==> config.mk <==
export PLATFORM = asap7
export DESIGN_NAME = fir_decimator
export DESIGN_NICKNAME = d
export VERILOG_FILES = /design/src/rtl/fir_pkg.sv /design/src/rtl/sync_fifo.sv /design/src/rtl/fir_decimator.sv
export SDC_FILE = /design/constraint.sdc
export NUM_CORES = 1
export LEC_CHECK = 0
export ABC_AREA = 1
export BUFFER_PORTS_ARGS = -buffer_cell BUFx2_ASAP7_75t_R
export CORE_MARGIN = 0.5
export CORE_UTILIZATION = 45
export CORNER = BC
export DETAILED_ROUTE_END_ITERATION = 7
export PLACE_DENSITY = 0.68
export SYNTH_ARGS = -nofsm -noshare
export SYNTH_HDL_FRONTEND = slang
export SYNTH_SLANG_ARGS = --single-unit
export TNS_END_PERCENT = 30
==> constraint.sdc <==
# times in ps, capacitances in fF
create_clock -name clock -period 255 [get_ports clock]
set_input_delay 0 -clock clock [delete_from_list [all_inputs] [get_ports clock]]
set_output_delay 0 -clock clock [all_outputs]
set_load 5 [all_outputs]
==> src/rtl/fir_pkg.sv <==
// rtl/fir_pkg.sv - shared sample type and accumulator sizing for the FIR chain
package fir_pkg;

   localparam int SAMPLE_WIDTH = 16;

   typedef logic signed [SAMPLE_WIDTH-1:0] sample_t;

   // Summing 2**log2 samples grows the magnitude by log2 bits.
   function automatic int acc_width(input int log2);
      return SAMPLE_WIDTH + log2;
   endfunction

endpackage

==> src/rtl/sync_fifo.sv <==
// rtl/sync_fifo.sv - synchronous FIFO with registered head, power-of-two depth
module sync_fifo #(
   parameter int WIDTH = 16,
   parameter int DEPTH = 4
) (
   input  logic                     clock,
   input  logic                     reset,
   input  logic                     push_i,
   input  logic [WIDTH-1:0]         din_i,
   input  logic                     pop_i,
   output logic [WIDTH-1:0]         dout_o,
   output logic                     full_o,
   output logic                     empty_o,
   output logic [$clog2(DEPTH):0]   count_o
);

   localparam int PW = $clog2(DEPTH);
   localparam int CW = PW + 1;

   logic [WIDTH-1:0] mem_q [DEPTH];
   logic [PW-1:0]    wr_ptr_q, wr_ptr_d, rd_ptr_q, rd_ptr_d;
   logic [CW-1:0]    count_q, count_d;
   logic [WIDTH-1:0] head_q, head_d;
   logic             do_push, do_pop;

   always_comb begin
      do_pop   = pop_i && (count_q != '0);
      do_push  = push_i && ((count_q != CW'(DEPTH)) || do_pop);
      wr_ptr_d = do_push ? wr_ptr_q + PW'(1) : wr_ptr_q;
      rd_ptr_d = do_pop  ? rd_ptr_q + PW'(1) : rd_ptr_q;
      count_d  = count_q;
      if (do_push && !do_pop) count_d = count_q + CW'(1);
      if (!do_push && do_pop) count_d = count_q - CW'(1);
      // The head register must already hold the next entry when a pop
      // exposes it, so it is reloaded from storage or bypassed from din_i.
      head_d = head_q;
      if (do_pop) begin
         if (count_q > CW'(1)) head_d = mem_q[rd_ptr_q + PW'(1)];
         else if (do_push)     head_d = din_i;
      end else if (count_q == '0 && do_push) begin
         head_d = din_i;
      end
   end

   always_ff @(posedge clock) begin
      if (reset) begin
         wr_ptr_q <= '0;
         rd_ptr_q <= '0;
         count_q  <= '0;
         head_q   <= '0;
      end else begin
         wr_ptr_q <= wr_ptr_d;
         rd_ptr_q <= rd_ptr_d;
         count_q  <= count_d;
         head_q   <= head_d;
      end
   end

   always_ff @(posedge clock) begin
      if (do_push) mem_q[wr_ptr_q] <= din_i;
   end

   assign dout_o  = head_q;
   assign full_o  = (count_q == CW'(DEPTH));
   assign empty_o = (count_q == '0);
   assign count_o = count_q;

endmodule

==> src/rtl/fir_decimator.sv <==
// rtl/fir_decimator.sv - accumulate-and-dump decimator with result FIFO; FIR_DECIMATOR_ROUND_EN selects round-half-up
module fir_decimator
   import fir_pkg::*;
#(
   parameter int WIDTH      = 16,
   parameter int LOG2_DECIM = 2,
   parameter int FIFO_DEPTH = 4
) (
   input  logic                          clock,
   input  logic                          reset,
   input  logic                          inValid,
   input  logic signed [WIDTH-1:0]       inSample,
   output logic                          outValid,
   input  logic                          outReady,
   output logic signed [WIDTH-1:0]       outSample,
   output logic                          overflow,
   output logic [$clog2(FIFO_DEPTH):0]   fifoCount
);

   localparam int DECIM = 2 ** LOG2_DECIM;
   localparam int ACC_W = acc_width(LOG2_DECIM) + WIDTH - SAMPLE_WIDTH;
   localparam int PH_W  = (LOG2_DECIM > 0) ? LOG2_DECIM : 1;

`ifdef FIR_DECIMATOR_ROUND_EN
   localparam logic signed [ACC_W-1:0] RND = ACC_W'(DECIM / 2);
`else
   localparam logic signed [ACC_W-1:0] RND = '0;
`endif

   logic signed [ACC_W-1:0] acc_q, acc_d, sum;
   logic [PH_W-1:0]         phase_q, phase_d;
   logic                    overflow_q, overflow_d;
   logic                    block_done, fifo_full, fifo_empty;
   logic [WIDTH-1:0]        result, head;

   always_comb begin
      sum        = acc_q + ACC_W'(inSample);
      result     = WIDTH'((sum + RND) >>> LOG2_DECIM);
      block_done = inValid && (phase_q == PH_W'(DECIM - 1));
      acc_d      = acc_q;
      phase_d    = phase_q;
      if (block_done) begin
         acc_d   = '0;
         phase_d = '0;
      end else if (inValid) begin
         acc_d   = sum;
         phase_d = phase_q + PH_W'(1);
      end
      // A full FIFO only loses the result when nothing leaves this cycle.
      overflow_d = overflow_q | (block_done & fifo_full & ~outReady);
   end

   always_ff @(posedge clock) begin
      if (reset) begin
         acc_q      <= '0;
         phase_q    <= '0;
         overflow_q <= 1'b0;
      end else begin
         acc_q      <= acc_d;
         phase_q    <= phase_d;
         overflow_q <= overflow_d;
      end
   end

   sync_fifo #(
      .WIDTH (WIDTH),
      .DEPTH (FIFO_DEPTH)
   ) u_fifo (
      .clock   (clock),
      .reset   (reset),
      .push_i  (block_done),
      .din_i   (result),
      .pop_i   (outReady),
      .dout_o  (head),
      .full_o  (fifo_full),
      .empty_o (fifo_empty),
      .count_o (fifoCount)
   );

   assign outValid  = !fifo_empty;
   assign outSample = head;
   assign overflow  = overflow_q;

endmodule

==> metrics.md, run 1 <==
| Metric | Value |
|---|---|
| Status | finished clean |
| Count of final setup violators | 0 |
| Setup TNS | 0 ps |
| TritonCTS Sinks | roughly 110 |
| Fin crit share | just over 90% |
| Avg Inst Size Synth | about 0.12 µm² |
| Post-synth top area cell | DFFHQNx1 |
| Share of cells above drive strength 1 | between 20% and 30% |
| Core ar. | 191 µm² |
| Most used cell, CP | INVx1 |
| Sequential area share after synthesis | 35.9% |
| Util after Layout | approximately half |
| WL M3 | around 800 µm |
| Startpoint Class | flip-flop |
| Vias per Instance | 6.64 |
| Die area | 224 µm² |
| Root buffer cell | BUFx4 |
| NetSw | roughly 1.1 mW |
| Ports | between 40 and 50 |
| Synthesized instance count | a little over 700 |
| Syn_nets | 745 |
| Post-synth top area share | 35.9% |
| Crit path kind | flip-flop to flip-flop |
| FILL cells | between 900 and 1000 |
| Max Cap Viol | 0 |
| Number of global-route vias before repair | between 5000 and 6000 |
| Height of the die | approximately 15 µm |
| Internal Pwr Total | 1.79 mW |
| CTS H-Tree Depth | 3 |
| Synth area leaders | DFFHQNx1 (36%), NOR2x1 (11%), AO21x1 (9.4%), OA21x2 (6.4%), INVx1 (5.5%) |
| Worst vdd ir | around 0.0077 V |
| # rows | 51 |
| M2 wire length | about 660 µm |
| Switching Share | just under 40% |
| Die X | 15.0 µm |
| Clock-pin slew on the worst setup and hold paths | 23 ps |
| I/O Buffers | 40 |
| Leak | 61.4 nW |
| CTS Hold Bufs | 11 |
| Synth-to-Final Area Change | 9.87% |
| Avg WL per Cell | roughly 1.9 µm |
| Cell Area, Synth | 87.6 µm² |
| Fin crit period | 237 ps |
| Clock Skews | ~4.4 ps |
| Fmax | between 4000 and 5000 MHz |
| GPL Wtd Cong | 0.550 |
| Fraction of registers with async set or reset after synthesis | 0% |
| Longest Clk Path Bufs | 2 |
| Max Transition Viols Final | 0 |
| CTS tree | built |
| Gr ovfl total | 0 |
| CP endpoint kind | flip-flop |
| Ys flop type | DFFHQNx1 |
| Final hold viol count | 0 |
| RSZ-0062 raised after global routing | false |
| Yosys reg bits | ~110 |
| Starting Density | 45.9% |
| WL M4 | 149 µm |
| # diodes | 0 |
| Count of different cell masters after synthesis | 36 |
| Largest net degree at the start of global routing | 33 |
| Tot GR Track Use | a little under a tenth |
| Critical path cell sequence | INVx1 > NAND2x1 > INVx1 > FAx1 > INVx1 > NAND3x1 > NAND2x1 > INVx1 > OAI21x1 > AOI21x1 > XOR2x2 > OAI21x1 > AOI21x1 |
| Drt drc | 0 |
| Worst Path Buf+Inv | 4 |
| Yosys warns | 1 |
| Most frequently used cell type in the post-synthesis netlist | INVx1 |
| CTS Buf Count | 9 |
| Power density cells | 30400 nW/µm² |
| Synth cell count leaders | INVx1 (110), DFFHQNx1 (108), NOR2x1 (107) |
| Worst Path Max Fanout | 6 |
| Worst slew margin | just over 70% |
| PostCTS Resize Cnt | 0 |
| Initial DRC Count | between 80 and 90 |
| Family with the most delay on the worst path | compound AO/OA/AOI/OAI gates |
| Final HPWL DP | ~1100 µm |
| Final #Nets | 789 |
| Worst EP arrival | 275 ps |
| Clock power share | around 18% |
| First-pass GRT wire length | approximately 2700 µm |
| Slew @ Worst Pin | roughly 88 ps |
| Hold crit path type | primary input to flip-flop |
| Slowest cell delay on critical path | 44 ps |
| Clock latency on the worst-skew pair | 52 ps |
| Required time of the critical path | just under 300 ps |
| Logic pwr share | 50.4% |
| Detailed-route via count | around 5800 |
| Slowest-stage cell, CP | DFFHQNx1 |
| Drt total wl | around 1600 µm |
| DR pass1 iterations | 4 |
| Post-CTS setup buffers | 0 |
| Sequential power share | a little under a third |
| Routed Antenna Nets | 0 |
==> placed cells by master, fill, tap and decap left out, drive strengths merged <==
| cell type | count |
|---|---|
| MAJ | 5 |
| XNOR2 | 14 |
| AO221 | 4 |
| DFFHQN | 108 |
| XOR2 | 22 |
| NOR2 | 112 |
| AO21 | 99 |
| AO22 | 11 |
| OR2 | 3 |
| NAND2 | 45 |
| NAND3 | 1 |
| BUF | 76 |
| OAI21 | 29 |
| FA | 1 |
| CKINVDC | 2 |
| AO32 | 1 |
| OA22 | 1 |
| INV | 120 |
| OA21 | 55 |
| AOI21 | 31 |
| AND3 | 12 |
| OA211 | 7 |
| AND2 | 14 |
==> area by class of cell <==
cell class | instances | area [µm²] | area share, %
clock inverters | 2 | 0.642 | 0.666
inverters | 120 | 5.45 | 5.66
well taps | 102 | 2.97 | 3.09
flip-flops and latches | 108 | 31.5 | 32.7
multi-input cells | 467 | 48.3 | 50.1
repair buffers | 62 | 4.86 | 5.04
clock buffers | 14 | 2.58 | 2.68
==> power by group through the flow <==
stage,logic (mW),registers (mW),clock network (mW)
final,1.48,0.936,0.519
after global routing,1.54,0.944,0.539
after CTS,1.47,0.937,0.523
after detailed placement,1.47,0.964,0
after global placement,1.45,0.963,0
after floorplan,1.29,0.958,0
==> layer usage <==
metal / vias up / GRT usage, % / share of wire, %
M7: - / 0 / 0
M6: 0 / 0 / 0
M5: 0 / 1.47 / 1.0
M4: 27 / 3.11 / 9.1
M3: 268 / 18.9 / 49
M2: 3122 / 21.3 / 41
M1: 2393 / - / -
==> cell families (layout without fill, tap and decap cells) <==
kind of cell	count (synthesis)	in the layout	share of synthesized area [%]
compound gates	238	238	27.9
xor+xnor	36	36	6.64
fa+ha+maj	6	6	0.982
buf+inv	149	198	8.97
flops	108	108	35.9
simple gates	187	187	19.6
==> worst paths after layout <==
path / start / to / slack (ps) / cells past startpoint
worst min register to register: u_fifo.dout_o[4] / u_fifo.dout_o[4] / 46 / 2
worst min-delay path: inSample[1] / acc_q[1] / 2 / 5
worst max-delay path: acc_q[0] / u_fifo.dout_o[10] / 18 / 13
worst max register to register: acc_q[0] / u_fifo.dout_o[10] / 18 / 13
==> worst min-delay path, cell delays in order <==
cell    delay, ps
BUFx2          15
FAx1           15
NOR2x1          9
AO21x1         13
AND2x2         13
==> metrics by stage <==
stage	setup slack (ps)	hold slack, ps	total power [mW]	instances	instance area (µm²)
6_report	17.9	2.42	2.93	875	96.3
4_1_cts	17.1	1.13	2.93	875	96.3
5_1_grt	7.00	0.928	3.02	875	96.3
2_1_floorplan	30.2	4.83	2.25	724	87.6
3_3_place_gp	22.4	29.0	2.42	848	92.2
3_5_place_dp	19.1	28.8	2.43	848	92.2
==> flip-flops by register name (all words and copies together), names as in the netlist <==
signal and flops:
u_fifo.wr_ptr_q 2, phase_q 2, u_fifo.rd_ptr_q 2, overflow 1, u_fifo.count_o 3, u_fifo.mem_q 64
u_fifo.dout_o 16, acc_q 18
Power figures use the tool's default switching activity.
==> run 2, diff against run 1 <==
--- a/config.mk
+++ b/config.mk
@@ -7,6 +7,7 @@
 export LEC_CHECK = 0
 export ABC_AREA = 1
 export BUFFER_PORTS_ARGS = -buffer_cell BUFx2_ASAP7_75t_R
+export CAP_MARGIN = 10
 export CORE_MARGIN = 0.5
 export CORE_UTILIZATION = 45
 export CORNER = BC
==> constraint.sdc (replaced) <==
# times in ps, capacitances in fF
create_clock -name clock -period 264 [get_ports clock]
set_input_delay 0 -clock clock [delete_from_list [all_inputs] [get_ports clock]]
set_output_delay 0 -clock clock [all_outputs]
set_load 5 [all_outputs]
==> metrics.md, run 2 (same netlist as run 1, synthesis figures left out) <==
| Metric | Value |
|---|---|
| Status | finished clean |
| Max Transition Viols Final | 0 |
| Avg WL per Cell | ~1.8 µm |
| Switching Share | approximately two fifths |
| I/O Buffers | 40 |
| Slew @ Worst Pin | approximately 94 ps |
| Final hold viol count | 0 |
| Hold crit path type | primary input to flip-flop |
| Vias per Instance | approximately 6.6 |
| Die area | ~220 µm² |
| Crit path kind | flip-flop to flip-flop |
| Drt total wl | 1620 µm |
| Internal Pwr Total | 1.57 mW |
| Power density cells | roughly 28000 nW/µm² |
| Clock power share | roughly 13% |
| Finished Cell Area | roughly 95 µm² |
| Cell total after placement | between 800 and 900 |
| Detailed-route via count | between 5000 and 6000 |
| Leak | around 60 nW |
| CTS Hold Bufs | 12 |
| DR pass1 iterations | 4 |
| R2r worst-path depth | 13 |
| WL M3 | about 780 µm |
| Crit Reg-Reg Startpoint | acc_q[0] |
| CP endpoint kind | flip-flop |
| First-pass GRT wire length | ~2700 µm |
| TritonCTS Sinks | roughly 110 |
| Height of the die | approximately 15 µm |
| Fin crit period | 235 ps |
| Required time of the critical path | 303 ps |
| Largest net degree at the start of global routing | 33 |
| NetSw | 1.09 mW |
| Longest Clk Path Bufs | 2 |
| Final worst-path setup slack | slightly below 30 ps |
| Die X | roughly 15 µm |
| Worst slew margin | a little over two thirds |
| Root buffer cell | BUFx4 |
| Hold Crit Start | inValid |
| Core ar. | between 150 and 200 µm² |
| WL M4 | 92 µm |
| Post-CTS setup buffers | 0 |
| M2 wire length | 721 µm |
| CTS tree | built |
| # diodes | 0 |
| Synth-to-Final Area Change | 8.30% |
| Fmax | about 4300 MHz |
| Setup WS pre-CTS | a little under 30 ps |
| Commonest non-fill, non-tap cell in the layout | INVx1 |
| Fin crit share | about 89% |
| Max Cap Viol | 0 |
| Final HPWL DP | ~1100 µm |
| Hold Crit Depth | 4 |
| Number of global-route vias before repair | approximately 5500 |
| CTS H-Tree Depth | 3 |
| Largest register by flop count | u_fifo.mem_q |
| Crit path from | acc_q[0] |
| RSZ-0062 raised after global routing | false |
| FILL cells | around 990 |
| Final #Nets | between 700 and 800 |
| Tot GR Track Use | under 10% |
| Clock Skews | ~3.8 ps |
| Reg2reg setup slack | 29 ps |
| Clock latency on the worst-skew pair | ~52 ps |
| Worst Path Max Fanout | 6 |
| Util after Layout | 49.7% |
| Starting Density | around 46% |
| Worst vdd ir | 0.00971 V |
| Startpoint Class | flip-flop |
| Worst EP arrival | 274 ps |
| Ports | 41 |
| Share of cells above drive strength 1 | between 20 and 30% |
| Routed Antenna Nets | 0 |
| Hold endpoint | acc_q[6] |
| Sequential power share | 34.1% |
| Non-Filler Instances | ~880 |
| Initial DRC Count | 75 |
| Drt drc | 0 |
| # rows | 51 |
| Count of final setup violators | 0 |
| Logic pwr share | ~53% |
| Commonest cells after routing, fill and taps aside | INVx1 (110), DFFHQNx1 (108), NOR2x1 (107) |
| Gr ovfl total | 0 |
| FF-to-FF End | u_fifo.dout_o[10] |
| Setup TNS | 0 ps |
| Clock-pin slew on the worst setup and hold paths | about 24 ps |
| GPL Wtd Cong | 0.535 |
| CTS Buf Count | 9 |
| Number of flip-flops in the largest register | 64 |
| PostCTS Resize Cnt | 0 |
| Placed instance area | around 92 µm² |
[run 2: cell count changes in the layout (fill, tap and decap cells not counted)]
cell and change:
INVx6 +1, BUFx12 -1, INVx3 +1, BUFx2 +1, CKINVDCx5p33 -2, CKINVDCx6p67 +1, BUFx6f -2, INVx5 +2
BUFx3 +2, BUFx4f +1, BUFx24 -3
[run 2: worst max path at each step]
stage | endpoint | slack, ps
final | u_fifo.dout_o[10] | 29
after global routing | u_fifo.dout_o[10] | 19
after CTS | u_fifo.dout_o[10] | 29
after detailed placement | u_fifo.dout_o[6] | 29
after global placement | u_fifo.dout_o[6] | 31
after floorplan | u_fifo.dout_o[6] | 39
[run 2: routing by layer]
metal  global-route usage [%]  share of wire [%]  vias up
M1                          -                  -     2396
M2                       22.6                 45     3166
M3                       18.2                 48      222
M4                       1.94                5.7       21
M5                       2.09                1.5        0
M6                          0                  0        0
M7                          0                  0        -
[run 2: layout make-up]
type	instances	area, µm²	share of cell area, %
Tap cell	102	2.97	3.13
Timing Repair Buffer	63	4.81	5.07
Clock buffer	11	1.15	1.21
Multi-Input combinational cell	467	48.3	50.9
Clock inverter	5	0.744	0.784
Sequential cell	108	31.5	33.2
Inverter	120	5.45	5.75
[run 2: critical path, stage by stage (launching register included)]
cell and delay [ps]:
DFFHQNx1 44, INVx1 9, NAND2x1 11, INVx1 10, FAx1 16, INVx1 14
NAND3x1 20, NAND2x1 11, INVx1 9, OAI21x1 13, AOI21x1 12, XOR2x2 32
OAI21x1 10, AOI21x1 10
[run 2: power groups by stage]
stage	clock (mW)	combinational [mW]	sequential (mW)
floorplan	0	1.24	0.925
global placement	0	1.40	0.934
detailed placement	0	1.41	0.935
CTS	0.348	1.42	0.909
global route	0.366	1.48	0.916
finish	0.344	1.41	0.909
[run 2: through the flow]
step	hold slack [ps]	power, mW
finish	2.06	2.67
global route	0.545	2.76
floorplan	4.83	2.17
global placement	28.1	2.33
detailed placement	28.2	2.34
CTS	0.0821	2.67
==> run 3, diff against run 2 <==
--- a/config.mk
+++ b/config.mk
@@ -13,6 +13,7 @@
 export CORNER = BC
 export DETAILED_ROUTE_END_ITERATION = 7
 export PLACE_DENSITY = 0.68
+export RECOVER_POWER = 25
 export SYNTH_ARGS = -nofsm -noshare
 export SYNTH_HDL_FRONTEND = slang
 export SYNTH_SLANG_ARGS = --single-unit
==> metrics.md, run 3 (same netlist as run 1, synthesis figures left out) <==
| Metric | Value |
|---|---|
| Status | finished clean |
| Leak | just under 60 nW |
| Post-CTS setup buffers | 0 |
| Worst hold slack | between 1 and 1.5 ps |
| DR pass1 iterations | 4 |
| Worst EP arrival | between 200 and 300 ps |
| Vias per Instance | ~6.7 |
| Non-Filler Instances | 876 |
| RSZ-0062 raised after global routing | false |
| Clock-pin slew on the worst setup and hold paths | ~24 ps |
| GPL Wtd Cong | 0.535 |
| Fin crit period | approximately 240 ps |
| Worst slew margin | between 60 and 70% |
| Startpoint Class | flip-flop |
| Grt peak-use layer | M2 |
| Detailed-route via count | roughly 6000 |
| Worst vdd ir | around 0.0096 V |
| Drt drc | 0 |
| Height of the die | approximately 15 µm |
| Required time of the critical path | 304 ps |
| Largest net degree at the start of global routing | 33 |
| Seq. cell area | between 30 and 40 µm² |
| Tot GR Track Use | a little over 9% |
| Longest Clk Path Bufs | 2 |
| Reg2reg setup slack | approximately 21 ps |
| CTS H-Tree Depth | 3 |
| Setup TNS | 0 ps |
| # rows | just over 50 |
| Multi-input gate area | slightly below 50 µm² |
| M4 Usage GRT | 1.94% |
| Crit Reg-Reg Startpoint | u_fifo.rd_ptr_q[0] |
| Starting Density | between 40% and 50% |
| Drt total wl | around 1600 µm |
| Die area | roughly 220 µm² |
| Root buffer cell | BUFx4 |
| Routed Antenna Nets | 0 |
| CTS tree | built |
| Share of cells above drive strength 1 | between 20% and 30% |
| Synth-to-Final Area Change | 8.00% |
| Die X | between 10 and 15 µm |
| Fmax | 4120 MHz |
| Final #Nets | 790 |
| Max Transition Viols Final | 0 |
| Power density cells | 28100 nW/µm² |
| Clock Skews | between 3 and 4 ps |
| Worst Path Max Fanout | 17 |
| Initial DRC Count | 86 |
| Crit path kind | flip-flop to flip-flop |
| CP endpoint kind | flip-flop |
| TritonCTS Sinks | ~110 |
| Gr ovfl total | 0 |
| Max Cap Viol | 0 |
| Largest register by flop count | u_fifo.mem_q |
| M3 Use GR | between 10% and 20% |
| # diodes | 0 |
| Ports | between 40 and 50 |
| Cell total after placement | 848 |
| Routing usage on M2 | a little under a quarter |
| Hold crit path type | primary input to flip-flop |
| FILL cells | around 990 |
| Crit path from | u_fifo.rd_ptr_q[0] |
| First-pass GRT wire length | 2660 µm |
| Commonest non-fill, non-tap cell in the layout | INVx1 |
| Final HPWL DP | 1140 µm |
| Hold Crit Start | inValid |
| I/O Buffers | 40 |
| Count of final setup violators | 0 |
| CTS Buf Count | 9 |
| Avg WL per Cell | around 1.8 µm |
| Slew @ Worst Pin | between 100 and 150 ps |
| Final hold viol count | 0 |
| Core ar. | around 190 µm² |
| Fin crit share | between 90% and 100% |
| Number of global-route vias before repair | 5511 |
| Commonest cells after routing, fill and taps aside | INVx1 (111), NOR2x1 (109), DFFHQNx1 (108) |
| Clock latency on the worst-skew pair | 51 ps |
| Number of flip-flops in the largest register | 64 |
[run 3: critical path: stages, from the launching register on]
cell and delay [ps]:
DFFHQNx1 51, INVx4 20, NOR2x2 24, NOR2x1 55
AO22x1 29, AO21x1 12, OA21x2 17, OAI21x1 9
AOI21x1 10
[run 3: through the flow]
stage | total power, mW | setup WS [ps] | utilization (%) | area [µm²]
final | 2.66 | 21.0 | 49.5 | 94.6
after global routing | 2.76 | 10.2 | 49.5 | 94.6
after CTS | 2.67 | 28.6 | 49.7 | 94.9
after detailed placement | 2.34 | 29.2 | 48.2 | 92.1
after global placement | 2.33 | 30.9 | 48.2 | 92.1
after floorplan | 2.17 | 39.2 | - | 87.6
[run 3: path summary, 6_finish.rpt]
check                                     endpoint  cells past startpoint
worst max-delay path             u_fifo.dout_o[11]                      8
worst min-delay path                      acc_q[4]                      4
worst max register to register   u_fifo.dout_o[11]                      8
worst min register to register  u_fifo.mem_q[3][4]                      2
[run 3: what timing repair did]
| action | in CTS | in global routing |
|---|---|---|
| endpoints found under the hold margin | 32 | 0 |
| hold buffers | 12 | 0 |
| setup endpoints to repair | 0 | 0 |
| resized for setup | 0 | 0 |
[run 3: cell type report]
cell class	instances	share of cell area, %
repair buffers	63	5.07
clock inverters	5	0.786
flip-flops and latches	108	33.3
inverters	120	5.75
clock buffers	11	1.22
multi-input cells	467	50.8
well taps	102	3.14
[run 3: power by group]
group | internal [mW] | switching (mW)
Clock | 0.118 | 0.227
Sequential | 0.821 | 0.0855
Combinational | 0.631 | 0.777
[run 3: metal layers]
layer,share of wire (%),wire (µm)
M2,44,713
M3,48,784
M4,6.1,99
M5,1.4,22
M6,0,0
M7,0,0
